<file path="src/rtl/isw_share_encoder_2d_pkg.sv">
// Shared constants and types for the 3-share ISW encoder front end.
// Defines the share count, the random-word budget, the FSM states and the word-slot map.
package isw_pkg;

  localparam int NSHARES   = 3;
  localparam int RND_WORDS = 7;
  localparam int CNT_W     = 3;

  typedef enum logic [1:0] {
    IDLE    = 2'd0,
    COLLECT = 2'd1,
    OUT     = 2'd2
  } enc_state_t;

  typedef logic [CNT_W-1:0] cnt_t;

  // Which random word lands in which share / refresh register
  localparam cnt_t IDX_A1  = 3'd0;
  localparam cnt_t IDX_A2  = 3'd1;
  localparam cnt_t IDX_B1  = 3'd2;
  localparam cnt_t IDX_B2  = 3'd3;
  localparam cnt_t IDX_Z01 = 3'd4;
  localparam cnt_t IDX_Z02 = 3'd5;
  localparam cnt_t IDX_Z12 = 3'd6;

endpackage

</file>
<file path="src/rtl/isw_share_encoder_2d.sv">
// Boolean 3-share masking of operands a, b plus fresh z randomness for the order-2 ISW AND.
// Each share lives in its own register block; plaintext is zeroized as soon as it is masked.
module isw_share_encoder_2d #(
  parameter int WIDTH     = 1,
  parameter int RND_WORDS = 7
) (
  input  logic             clk,
  input  logic             rst,
  input  logic             in_valid,
  output logic             in_ready,
  input  logic [WIDTH-1:0] a,
  input  logic [WIDTH-1:0] b,
  input  logic             rnd_valid,
  output logic             rnd_ready,
  input  logic [WIDTH-1:0] rnd,
  output logic             out_valid,
  input  logic             out_ready,
  output logic [WIDTH-1:0] a0,
  output logic [WIDTH-1:0] a1,
  output logic [WIDTH-1:0] a2,
  output logic [WIDTH-1:0] b0,
  output logic [WIDTH-1:0] b1,
  output logic [WIDTH-1:0] b2,
  output logic [WIDTH-1:0] z01,
  output logic [WIDTH-1:0] z02,
  output logic [WIDTH-1:0] z12
);
  import isw_pkg::*;

  localparam int   NZ       = NSHARES * (NSHARES - 1) / 2;
  localparam cnt_t CNT_LAST = cnt_t'(RND_WORDS - 1);

  enc_state_t       state_reg;
  cnt_t             cnt_reg;
  logic             in_ready_reg;
  logic             rnd_ready_reg;
  logic             out_valid_reg;
  logic [WIDTH-1:0] a_q_reg;
  logic [WIDTH-1:0] b_q_reg;
  logic [WIDTH-1:0] a0_reg, a1_reg, a2_reg;
  logic [WIDTH-1:0] b0_reg, b1_reg, b2_reg;
  logic [WIDTH-1:0] z_reg [NZ];

  logic take_in, take_rnd, release_out;
  logic ld_a1, ld_a2, ld_b1, ld_b2;

  assign take_in     = (state_reg == IDLE) && in_valid && in_ready_reg;
  assign take_rnd    = (state_reg == COLLECT) && rnd_valid && rnd_ready_reg;
  assign release_out = (state_reg == OUT) && out_ready;

  assign ld_a1 = take_rnd && (cnt_reg == IDX_A1);
  assign ld_a2 = take_rnd && (cnt_reg == IDX_A2);
  assign ld_b1 = take_rnd && (cnt_reg == IDX_B1);
  assign ld_b2 = take_rnd && (cnt_reg == IDX_B2);

  // Control FSM; rnd_ready is armed one cycle after entry so it stays a pure register output
  always_ff @(posedge clk) begin
    if (rst) begin
      state_reg     <= IDLE;
      cnt_reg       <= '0;
      in_ready_reg  <= 1'b1;
      rnd_ready_reg <= 1'b0;
      out_valid_reg <= 1'b0;
    end else begin
      case (state_reg)
        IDLE: begin
          if (take_in) begin
            state_reg    <= COLLECT;
            cnt_reg      <= '0;
            in_ready_reg <= 1'b0;
          end
        end
        COLLECT: begin
          if (!rnd_ready_reg) begin
            rnd_ready_reg <= 1'b1;
          end else if (take_rnd) begin
            if (cnt_reg == CNT_LAST) begin
              state_reg     <= OUT;
              rnd_ready_reg <= 1'b0;
              out_valid_reg <= 1'b1;
            end else begin
              cnt_reg <= cnt_reg + cnt_t'(1);
            end
          end
        end
        OUT: begin
          if (out_ready) begin
            state_reg     <= IDLE;
            cnt_reg       <= '0;
            out_valid_reg <= 1'b0;
            in_ready_reg  <= 1'b1;
          end
        end
        default: begin
          state_reg     <= IDLE;
          cnt_reg       <= '0;
          in_ready_reg  <= 1'b1;
          rnd_ready_reg <= 1'b0;
          out_valid_reg <= 1'b0;
        end
      endcase
    end
  end

  always_ff @(posedge clk) begin
    if (rst)         a_q_reg <= '0;
    else if (take_in) a_q_reg <= a;
    else if (ld_a2)   a_q_reg <= '0;
  end

  always_ff @(posedge clk) begin
    if (rst)          b_q_reg <= '0;
    else if (take_in) b_q_reg <= b;
    else if (ld_b2)   b_q_reg <= '0;
  end

  // a0 absorbs one random word per step so no XOR ever sees two fresh words at once
  always_ff @(posedge clk) begin
    if (rst || release_out) a0_reg <= '0;
    else if (ld_a1)         a0_reg <= a_q_reg ^ rnd;
    else if (ld_a2)         a0_reg <= a0_reg ^ rnd;
  end

  always_ff @(posedge clk) begin
    if (rst || release_out) a1_reg <= '0;
    else if (ld_a1)         a1_reg <= rnd;
  end

  always_ff @(posedge clk) begin
    if (rst || release_out) a2_reg <= '0;
    else if (ld_a2)         a2_reg <= rnd;
  end

  always_ff @(posedge clk) begin
    if (rst || release_out) b0_reg <= '0;
    else if (ld_b1)         b0_reg <= b_q_reg ^ rnd;
    else if (ld_b2)         b0_reg <= b0_reg ^ rnd;
  end

  always_ff @(posedge clk) begin
    if (rst || release_out) b1_reg <= '0;
    else if (ld_b1)         b1_reg <= rnd;
  end

  always_ff @(posedge clk) begin
    if (rst || release_out) b2_reg <= '0;
    else if (ld_b2)         b2_reg <= rnd;
  end

  for (genvar gi = 0; gi < NZ; gi++) begin : g_z
    always_ff @(posedge clk) begin
      if (rst || release_out)                                z_reg[gi] <= '0;
      else if (take_rnd && (cnt_reg == cnt_t'(IDX_Z01 + gi))) z_reg[gi] <= rnd;
    end
  end

  assign in_ready  = in_ready_reg;
  assign rnd_ready = rnd_ready_reg;
  assign out_valid = out_valid_reg;

  // Partial shares never leave the block while a set is still being built
  assign a0  = {WIDTH{out_valid_reg}} & a0_reg;
  assign a1  = {WIDTH{out_valid_reg}} & a1_reg;
  assign a2  = {WIDTH{out_valid_reg}} & a2_reg;
  assign b0  = {WIDTH{out_valid_reg}} & b0_reg;
  assign b1  = {WIDTH{out_valid_reg}} & b1_reg;
  assign b2  = {WIDTH{out_valid_reg}} & b2_reg;
  assign z01 = {WIDTH{out_valid_reg}} & z_reg[IDX_Z01 - IDX_Z01];
  assign z02 = {WIDTH{out_valid_reg}} & z_reg[IDX_Z02 - IDX_Z01];
  assign z12 = {WIDTH{out_valid_reg}} & z_reg[IDX_Z12 - IDX_Z01];

endmodule

</file>
<file path="config.mk">
export PLATFORM = asap7
export DESIGN_NAME = isw_share_encoder_2d
export DESIGN_NICKNAME = d
export VERILOG_FILES = /design/src/rtl/isw_share_encoder_2d_pkg.sv /design/src/rtl/isw_share_encoder_2d.sv
export SDC_FILE = /design/constraint.sdc
export NUM_CORES = 1
export LEC_CHECK = 0
export ABC_AREA = 1
export ABC_CLOCK_PERIOD_IN_PS = 267
export BUFFER_PORTS_ARGS = -buffer_cell BUFx2_ASAP7_75t_R
export CAP_MARGIN = 10
export CORE_MARGIN = 1
export CORE_UTILIZATION = 40
export CORNER = TC
export DETAILED_ROUTE_END_ITERATION = 10
export SYNTH_ARGS = -nofsm -noshare
export SYNTH_HDL_FRONTEND = slang
export SYNTH_SLANG_ARGS = --single-unit
</file>
<file path="constraint.sdc">
# times in ps, capacitances in fF
create_clock -name clk -period 267 [get_ports clk]
set_input_delay 40.05 -clock clk [delete_from_list [all_inputs] [get_ports clk]]
set_output_delay 40.05 -clock clk [all_outputs]
set_load 1 [all_outputs]
</file>
==> results of run 1 <==
cell families after synthesis:
family | count (synthesis) | share of synthesized area
AOI/OAI and AO/OA | 51 | 0.302
DFF | 19 | 0.304
and+or+nand+nor | 54 | 0.315
buffers and inverters | 26 | 0.0791
stage by stage:
stage                     hold WS, ps  setup slack (ps)
final                            5.84              16.9
after global routing             4.98              3.56
after CTS                        6.38              18.3
after detailed placement         55.0              21.5
after global placement           54.9              22.3
after floorplan                  52.7              22.9
per-layer routing:
layer | share of wire | vias up | global-route usage
M5 | 0.047 | 0 | 0.0219
M6 | 0 | 0 | 0
M3 | 0.48 | 53 | 0.113
M4 | 0.066 | 18 | 0.0150
M2 | 0.40 | 678 | 0.120
M1 | - | 540 | -
M7 | 0 | - | 0
worst register-to-register path, stage delays in order, from the launching register on:
cell      delay (ps)
DFFHQNx1          80
AND2x2            39
NAND3x1           30
OAI21x1           40
AO21x1            35
AOI21x1           12
power breakdown:
part / internal (mW) / leakage (nW) / total [mW] / switching [mW]
combinational: 0.0128 / 13.7 / 0.0349 / 0.0221
sequential: 0.0878 / 4.19 / 0.0912 / 0.00338
clock: 0.0273 / 0.512 / 0.0567 / 0.0294
cells in the mapped netlist:
cell type   n  area share
AND2x2      3       0.014
AND3x1      3       0.014
AO21x1     12       0.058
AOI211x1    1      0.0096
AOI21x1    17        0.11
BUFx2       2      0.0080
BUFx3       2      0.0096
BUFx4f      1      0.0064
DFFHQNx1   19        0.30
INVx1      16       0.038
INVx2       4       0.013
INVx3       1      0.0040
NAND2x1     5       0.024
NAND2x2     3       0.024
NAND3x1     9       0.079
NOR2x1     22        0.11
NOR2x2      2       0.016
NOR3x1      1      0.0088
OA21x2     10       0.056
OAI21x1    11       0.070
OR3x1       6       0.029
cell type report:
type,instances,share of cell area
multi-input cells,105,0.525
repair buffers,24,0.0850
flip-flops and latches,19,0.258
well taps,48,0.0653
inverters,21,0.0469
clock buffers,4,0.0197
worst max-delay path by stage:
stage,endpoint,depth (start not counted)
finish,cnt_reg[1]$_SDFFE_PP0P_,5
global route,b0_reg$_SDFFE_PP0P_,7
CTS,cnt_reg[2]$_SDFFE_PP0P_,5
detailed placement,b2_reg$_SDFFE_PP0P_,7
global placement,b2_reg$_SDFFE_PP0P_,7
floorplan,b2_reg$_SDFFE_PP0P_,7
==> impl_metrics.json, run 1 <==
{
  "cts.sinks": 19,
  "critPathKind": "reg -> reg",
  "wl_m2_um": 128,
  "pin_count": 20,
  "slew_headroom": 0.654,
  "wl_um": 319,
  "p_leak_nw": 18.5,
  "crit_path_start": "state_reg[0]$_SDFFE_PP0P_",
  "fin_skew_ps": 4.74,
  "layout-drive-gt1-share": 0.295,
  "syn2layout_area_growth_pct": 17.6,
  "fin_util": 0.494,
  "post_cts_resized": 0,
  "gp_congestion": 0.485,
  "setup_viol": 0,
  "period_needed_ps": 250,
  "die_h_um": 8.75,
  "clock_path_buffers": 2,
  "endpoint_kind": "flip-flop",
  "hold_viol": 0,
  "hold_class": "in -> reg",
  "ys_seq_area_frac": 0.304,
  "drt.antenna.violating_nets": 0,
  "cp_top_family": "compound AO/OA/AOI/OAI gates",
  "critPathLaunchType": "flip-flop",
  "chipWidth_um": 8.75,
  "mostFrequentLayoutCells": "NOR2x1 (22), BUFx2 (22), DFFHQNx1 (19), AOI21x1 (17), INVx1 (16)",
  "yosysUniqueCellTypes": 21,
  "rsz0062_at_grt": "no",
  "max_cap_violations": 0,
  "reg2reg_slack_ps": 17,
  "antenna_cells": 0,
  "cp_slowest_cell": "DFFHQNx1",
  "drc": 0,
  "multi_input_area_um2": 11.3,
  "num_rows": 24,
  "path_cells": "AND2x2 -> NAND3x1 -> OAI21x1 -> AO21x1 -> AOI21x1",
  "cp_slowest_stage_delay_ps": 80,
  "dieArea_um2": 76.6,
  "fp.coreArea_um2": 43.4,
  "path_max_fanout": 6,
  "cts_tree": "built",
  "grt_max_degree": 12,
  "seqCellArea_um2": 5.54,
  "period_share": 0.937,
  "outcome": "complete, no violations",
  "ir_drop_mv": 1.89,
  "start_util": 0.420,
  "cts_max_level": 1,
  "globalRouteOverflowTotal": 0,
  "wl_m4_um": 21,
  "p_per_area_nw_per_um2": 8520,
  "cts_setup_buffers": 0,
  "reg2reg_depth": 5,
  "arrival_ps": 284,
  "fin_setup_tns_ps": 0,
  "track_usage": 0.0556,
  "vias": 1289,
  "cts-root-buf": "BUFx2",
  "hp-start": "rst",
  "max_freq_ghz": 4.00,
  "critPathRequiredTime_ps": 301,
  "worst_pin_slew_ps": 111,
  "drt_first_pass_iters": 2,
  "slew_viol_final": 0,
  "synthesis.nets": 158,
  "rr_startpoint": "state_reg[0]$_SDFFE_PP0P_",
  "fillers": 258,
  "yosysWarnings": 1,
  "layout.cells.non_filler": 221,
  "m3_length_um": 154,
  "rr_endpoint": "cnt_reg[1]$_SDFFE_PP0P_",
  "post_drt_wl_per_cell_um": 1.44,
  "clkLatencyLatePin_ps": 48,
  "cts_inserted_buffers": 3,
  "synth_cells": 150,
  "dp_cells": 217,
  "postPlaceCellArea_um2": 21.0,
  "hold_path_end": "rnd_ready$_SDFFE_PP0N_",
  "synth_area_um2": 18.2,
  "path_clk_slew_ps": 39,
  "grt_pass1_vias": 1306,
  "grt_pass1_wl_um": 558,
  "critPathBufInv": 0,
  "hpwl_um": 267,
  "synth_seq_cells": 19,
  "synth_area_per_cell_um2": 0.122,
  "drtIter0Drc": 13,
  "power.total_mw": 0.183,
  "fin_area_um2": 21.4,
  "hold-path-cell-count": 2,
  "port_buffers": 19,
  "via_per_inst": 5.83,
  "cts-hold-fix-buffers": 0,
  "num-nets-final": 182
}
Power figures use the tool's default switching activity.
==> run 2: changes to the inputs <==
--- a/config.mk
+++ b/config.mk
@@ -8,11 +8,12 @@
 export ABC_AREA = 1
 export ABC_CLOCK_PERIOD_IN_PS = 267
 export BUFFER_PORTS_ARGS = -buffer_cell BUFx2_ASAP7_75t_R
-export CAP_MARGIN = 10
+export CAP_MARGIN = 5
 export CORE_MARGIN = 1
 export CORE_UTILIZATION = 40
 export CORNER = TC
 export DETAILED_ROUTE_END_ITERATION = 10
+export MAX_ROUTING_LAYER = M5
 export SYNTH_ARGS = -nofsm -noshare
 export SYNTH_HDL_FRONTEND = slang
 export SYNTH_SLANG_ARGS = --single-unit
==> impl_metrics.json, run 2 (synthesized netlist as in run 1, its figures left out) <==
{
  "path_max_fanout": 8,
  "grt_max_degree": 12,
  "cts_inserted_buffers": 3,
  "m2_usage": 0.118,
  "num_rows": 24,
  "start_util": 0.420,
  "cp_slowest_stage_delay_ps": 77,
  "hold_viol": 0,
  "vias": 1274,
  "max_cap_violations": 0,
  "period_share": 0.927,
  "grt_pass1_wl_um": 559,
  "fin_setup_tns_ps": 0,
  "drc": 0,
  "cp_slowest_cell": "DFFHQNx1",
  "slew_viol_final": 0,
  "num-nets-final": 182,
  "slew_headroom": 0.649,
  "setup_viol": 0,
  "syn2layout_area_growth_pct": 17.6,
  "period_needed_ps": 247,
  "p_leak_nw": 18.5,
  "arrival_ps": 282,
  "max_freq_ghz": 4.04,
  "drtIter0Drc": 28,
  "cts.sinks": 19,
  "p_per_area_nw_per_um2": 8470,
  "dieArea_um2": 76.6,
  "port_buffers": 19,
  "gp_congestion": 0.516,
  "path_clk_slew_ps": 36,
  "drt_first_pass_iters": 2,
  "fp.coreArea_um2": 43.4,
  "layout-drive-gt1-share": 0.295,
  "clock_path_buffers": 2,
  "cts-root-buf": "BUFx2",
  "outcome": "complete, no violations",
  "cts_setup_buffers": 0,
  "wl_um": 322,
  "drt.antenna.violating_nets": 0,
  "mostFrequentLayoutCells": "NOR2x1 (22), BUFx2 (22), DFFHQNx1 (19), AOI21x1 (17), INVx1 (16)",
  "die_h_um": 8.75,
  "rsz0062_at_grt": "no",
  "critPathLaunchType": "flip-flop",
  "grt_pass1_vias": 1314,
  "hold-path-cell-count": 2,
  "chipWidth_um": 8.75,
  "fin_util": 0.494,
  "critPathBufInv": 1,
  "ir_drop_mv": 1.60,
  "pin_count": 20,
  "via_per_inst": 5.76,
  "fin_skew_ps": 3.70,
  "reg2reg_depth": 7,
  "hold_class": "in -> reg",
  "cts-hold-fix-buffers": 0,
  "path_cells": "INVx1 -> NOR2x1 -> NAND2x1 -> OAI21x1 -> AOI21x1 -> NOR2x1 -> AOI21x1",
  "antenna_cells": 0,
  "grtUsagem3": 0.119,
  "power.total_mw": 0.182,
  "busiest_layer": "M3",
  "cp_top_family": "simple AND/OR/NAND/NOR gates",
  "critPathKind": "reg -> reg",
  "endpoint_kind": "flip-flop",
  "track_usage": 0.0735,
  "post_drt_wl_per_cell_um": 1.46,
  "fillers": 240,
  "post_cts_resized": 0,
  "hpwl_um": 265,
  "grt_use_m4": 0.0139,
  "critPathRequiredTime_ps": 302,
  "worst_pin_slew_ps": 112,
  "cp.depth": 7,
  "globalRouteOverflowTotal": 0,
  "clkLatencyLatePin_ps": 47,
  "cts_tree": "built",
  "cts_max_level": 1
}
[run 2: cell counts in the layout (fill, tap and decap cells not counted)]
Identical to the previous run, type by type.
[run 2: routing by layer]
metal | vias to the layer above | share of wire | routed length, µm
M6 | 0 | 0 | 0
M4 | 20 | 0.043 | 14
M3 | 37 | 0.48 | 156
M1 | 540 | - | -
M5 | 0 | 0.047 | 15
M2 | 677 | 0.42 | 135
M7 | - | 0 | 0
[run 2: cell type report]
| cell class | count | area (µm²) | share of cell area |
|---|---|---|---|
| flip-flops and latches | 19 | 5.54 | 0.258 |
| clock buffers | 4 | 0.423 | 0.0197 |
| repair buffers | 24 | 1.82 | 0.0850 |
| multi-input cells | 105 | 11.3 | 0.525 |
| well taps | 48 | 1.40 | 0.0653 |
| inverters | 21 | 1.01 | 0.0469 |
[run 2: final timing paths]
path                                           startpoint                         to  slack [ps]
worst max register to register  state_reg[1]$_SDFFE_PP0P_        a0_reg$_SDFFE_PP0P_          20
worst min register to register     z_reg[2]$_SDFFCE_PN0P_     z_reg[2]$_SDFFCE_PN0P_          54
worst max-delay path            state_reg[1]$_SDFFE_PP0P_        a0_reg$_SDFFE_PP0P_          20
worst min-delay path                                  rst  state_reg[0]$_SDFFE_PP0P_           7
[run 2: stage by stage]
stage	area [µm²]	cells	hold WS, ps	setup slack [ps]
floorplan	18.2	150	52.7	22.9
CTS	21.4	221	6.32	18.7
global placement	21.0	217	54.9	22.2
finish	21.4	221	7.14	19.6
global route	21.4	221	5.22	6.86
detailed placement	21.0	217	55.4	20.6
[run 2: power breakdown]
part	total (mW)	switching [mW]	internal, mW
combinational	0.0349	0.0220	0.0129
sequential	0.0912	0.00334	0.0878
clock	0.0557	0.0284	0.0273
total	0.182	0.0538	0.128
==> run 3: changes to the inputs <==
--- a/config.mk
+++ b/config.mk
@@ -5,7 +5,7 @@
 export SDC_FILE = /design/constraint.sdc
 export NUM_CORES = 1
 export LEC_CHECK = 0
-export ABC_AREA = 1
+export ABC_AREA = 0
 export ABC_CLOCK_PERIOD_IN_PS = 267
 export BUFFER_PORTS_ARGS = -buffer_cell BUFx2_ASAP7_75t_R
 export CAP_MARGIN = 5
==> impl_metrics.json, run 3 <==
{
  "outcome": "complete, no violations",
  "synth_flop_cell": "DFFHQNx1",
  "grt_pass1_vias": 1083,
  "port_buffers": 19,
  "vias": 1143,
  "synth_common_cells": "DFFHQNx1 (19), NAND2x1 (17), INVx1 (16), NOR2x1 (15), OA211x2 (9)",
  "track_usage": 0.0666,
  "post_cts_resized": 0,
  "slew_viol_final": 0,
  "hold_viol": 0,
  "drtIter0Drc": 15,
  "gp_congestion": 0.507,
  "post_drt_wl_per_cell_um": 1.36,
  "via_per_inst": 5.80,
  "synth_seq_cells": 19,
  "cts_inserted_buffers": 3,
  "fillers": 220,
  "clock_path_buffers": 2,
  "critPathKind": "reg -> reg",
  "cts_max_level": 1,
  "p_per_area_nw_per_um2": 9090,
  "globalRouteOverflowTotal": 0,
  "drc": 0,
  "cts_tree": "built",
  "ys_seq_area_frac": 0.350,
  "fp.coreArea_um2": 38.9,
  "fin_setup_tns_ps": 0,
  "yosysUniqueCellTypes": 23,
  "clkLatencyLatePin_ps": 46,
  "wl_um": 268,
  "max_freq_ghz": 4.05,
  "cp_top_family": "simple AND/OR/NAND/NOR gates",
  "layout-drive-gt1-share": 0.325,
  "p_leak_nw": 16.3,
  "mostFrequentLayoutCells": "BUFx2 (22), DFFHQNx1 (19), NAND2x1 (17), INVx1 (16), NOR2x1 (15)",
  "period_share": 0.925,
  "fin_skew_ps": 4.01,
  "hpwl_um": 214,
  "endpoint_kind": "flip-flop",
  "yosysWarnings": 1,
  "antenna_cells": 0,
  "chipWidth_um": 8.29,
  "setup_viol": 0,
  "critPathLaunchType": "flip-flop",
  "rsz0062_at_grt": "no",
  "power.total_mw": 0.168,
  "worst_pin_slew_ps": 106,
  "yosys-top-cells-area": "DFFHQNx1 (35%), NAND2x1 (9.4%), NOR2x1 (8.3%), OA211x2 (6.6%), AOI21x1 (5.9%)",
  "ir_drop_mv": 2.58,
  "cp_slowest_cell": "DFFHQNx1",
  "grt_max_degree": 12,
  "die_h_um": 8.29,
  "critPathBufInv": 0,
  "start_util": 0.407,
  "synth_top_area_share": 0.350,
  "synth_cells": 133,
  "num-nets-final": 160,
  "fin_area_um2": 18.5,
  "layout_commonest_cell": "BUFx2",
  "cts_setup_buffers": 0,
  "postPlaceCellArea_um2": 18.1,
  "cts-root-buf": "BUFx2",
  "cts-hold-fix-buffers": 0,
  "synth_area_um2": 15.8,
  "period_needed_ps": 247,
  "path_clk_slew_ps": 35,
  "pin_count": 20,
  "synthesis.nets": 141,
  "arrival_ps": 283,
  "path_cells": "AND3x1 -> AND4x2 -> AND3x1 -> OA21x2 -> OA21x2",
  "num_rows": 23,
  "max_cap_violations": 0,
  "dieArea_um2": 68.8,
  "yosysTopAreaCell": "DFFHQNx1",
  "path_max_fanout": 8,
  "syn2layout_area_growth_pct": 16.7,
  "cts.sinks": 19,
  "critPathRequiredTime_ps": 303,
  "drt_first_pass_iters": 2,
  "cp_slowest_stage_delay_ps": 83,
  "async_flop_share": 0,
  "synth_area_per_cell_um2": 0.119,
  "fin_util": 0.476,
  "hold_class": "in -> reg",
  "slew_headroom": 0.669,
  "synth_most_common_cell": "DFFHQNx1",
  "drt.antenna.violating_nets": 0,
  "grt_pass1_wl_um": 465
}
## run 3: cell types whose count changed after synthesis, moves of 5 or more
cell,delta
NAND2x1,+12
OAI21x1,-10
OA21x2,-5
NOR2x1,-7
AO21x1,-5
NAND3x1,-9
OA211x2,+9
AOI21x1,-9
## run 3: layout make-up
cell class,instances,area [µm²],share of cell area
clock buffers,4,0.423,0.0229
inverters,17,0.758,0.0410
flip-flops and latches,19,5.54,0.299
well taps,46,1.34,0.0725
repair buffers,22,1.65,0.0890
multi-input cells,89,8.79,0.475
## run 3: layer usage
layer	routed length, µm	GRT usage	share of wire
M2	114	0.117	0.43
M3	122	0.0991	0.46
M4	18	0.0146	0.067
M5	12	0.0186	0.045
M6	0	-	0
M7	0	-	0
## run 3: worst paths after layout
kind | end | slack (ps) | cells after the start | start
worst max-delay path | a0_reg$_SDFFE_PP0P_ | 20 | 5 | cnt_reg[2]$_SDFFE_PP0P_
worst min register to register | in_ready$_SDFFE_PP1P_ | 75 | 2 | in_ready$_SDFFE_PP1P_
worst min-delay path | b_q_reg$_SDFFE_PP0P_ | 9 | 3 | b
worst max register to register | a0_reg$_SDFFE_PP0P_ | 20 | 5 | cnt_reg[2]$_SDFFE_PP0P_
## run 3: kinds of logic (layout without fill, tap and decap cells)
family / count (synthesis) / after routing / synth area share
buffers and inverters: 25 / 43 / 0.0957
DFF: 19 / 19 / 0.350
AOI/OAI and AO/OA: 35 / 35 / 0.248
and+or+nand+nor: 54 / 54 / 0.306
## run 3: power breakdown
group          internal [mW]  switching [mW]
Combinational         0.0108          0.0137
Sequential            0.0866         0.00243
Clock                 0.0273          0.0273
## run 3: through the flow
step | hold WS (ps) | std cells | worst slack, ps
after CTS | 7.55 | 197 | 20.5
after global placement | 64.5 | 193 | 22.6
after global routing | 6.99 | 197 | 12.3
after floorplan | 45.2 | 133 | 33.4
final | 8.93 | 197 | 19.9
after detailed placement | 64.7 | 193 | 19.1
## run 3: worst min-delay path, stage by stage
cell and delay (ps):
BUFx2 16, AOI22x1 9, NOR2x1 9
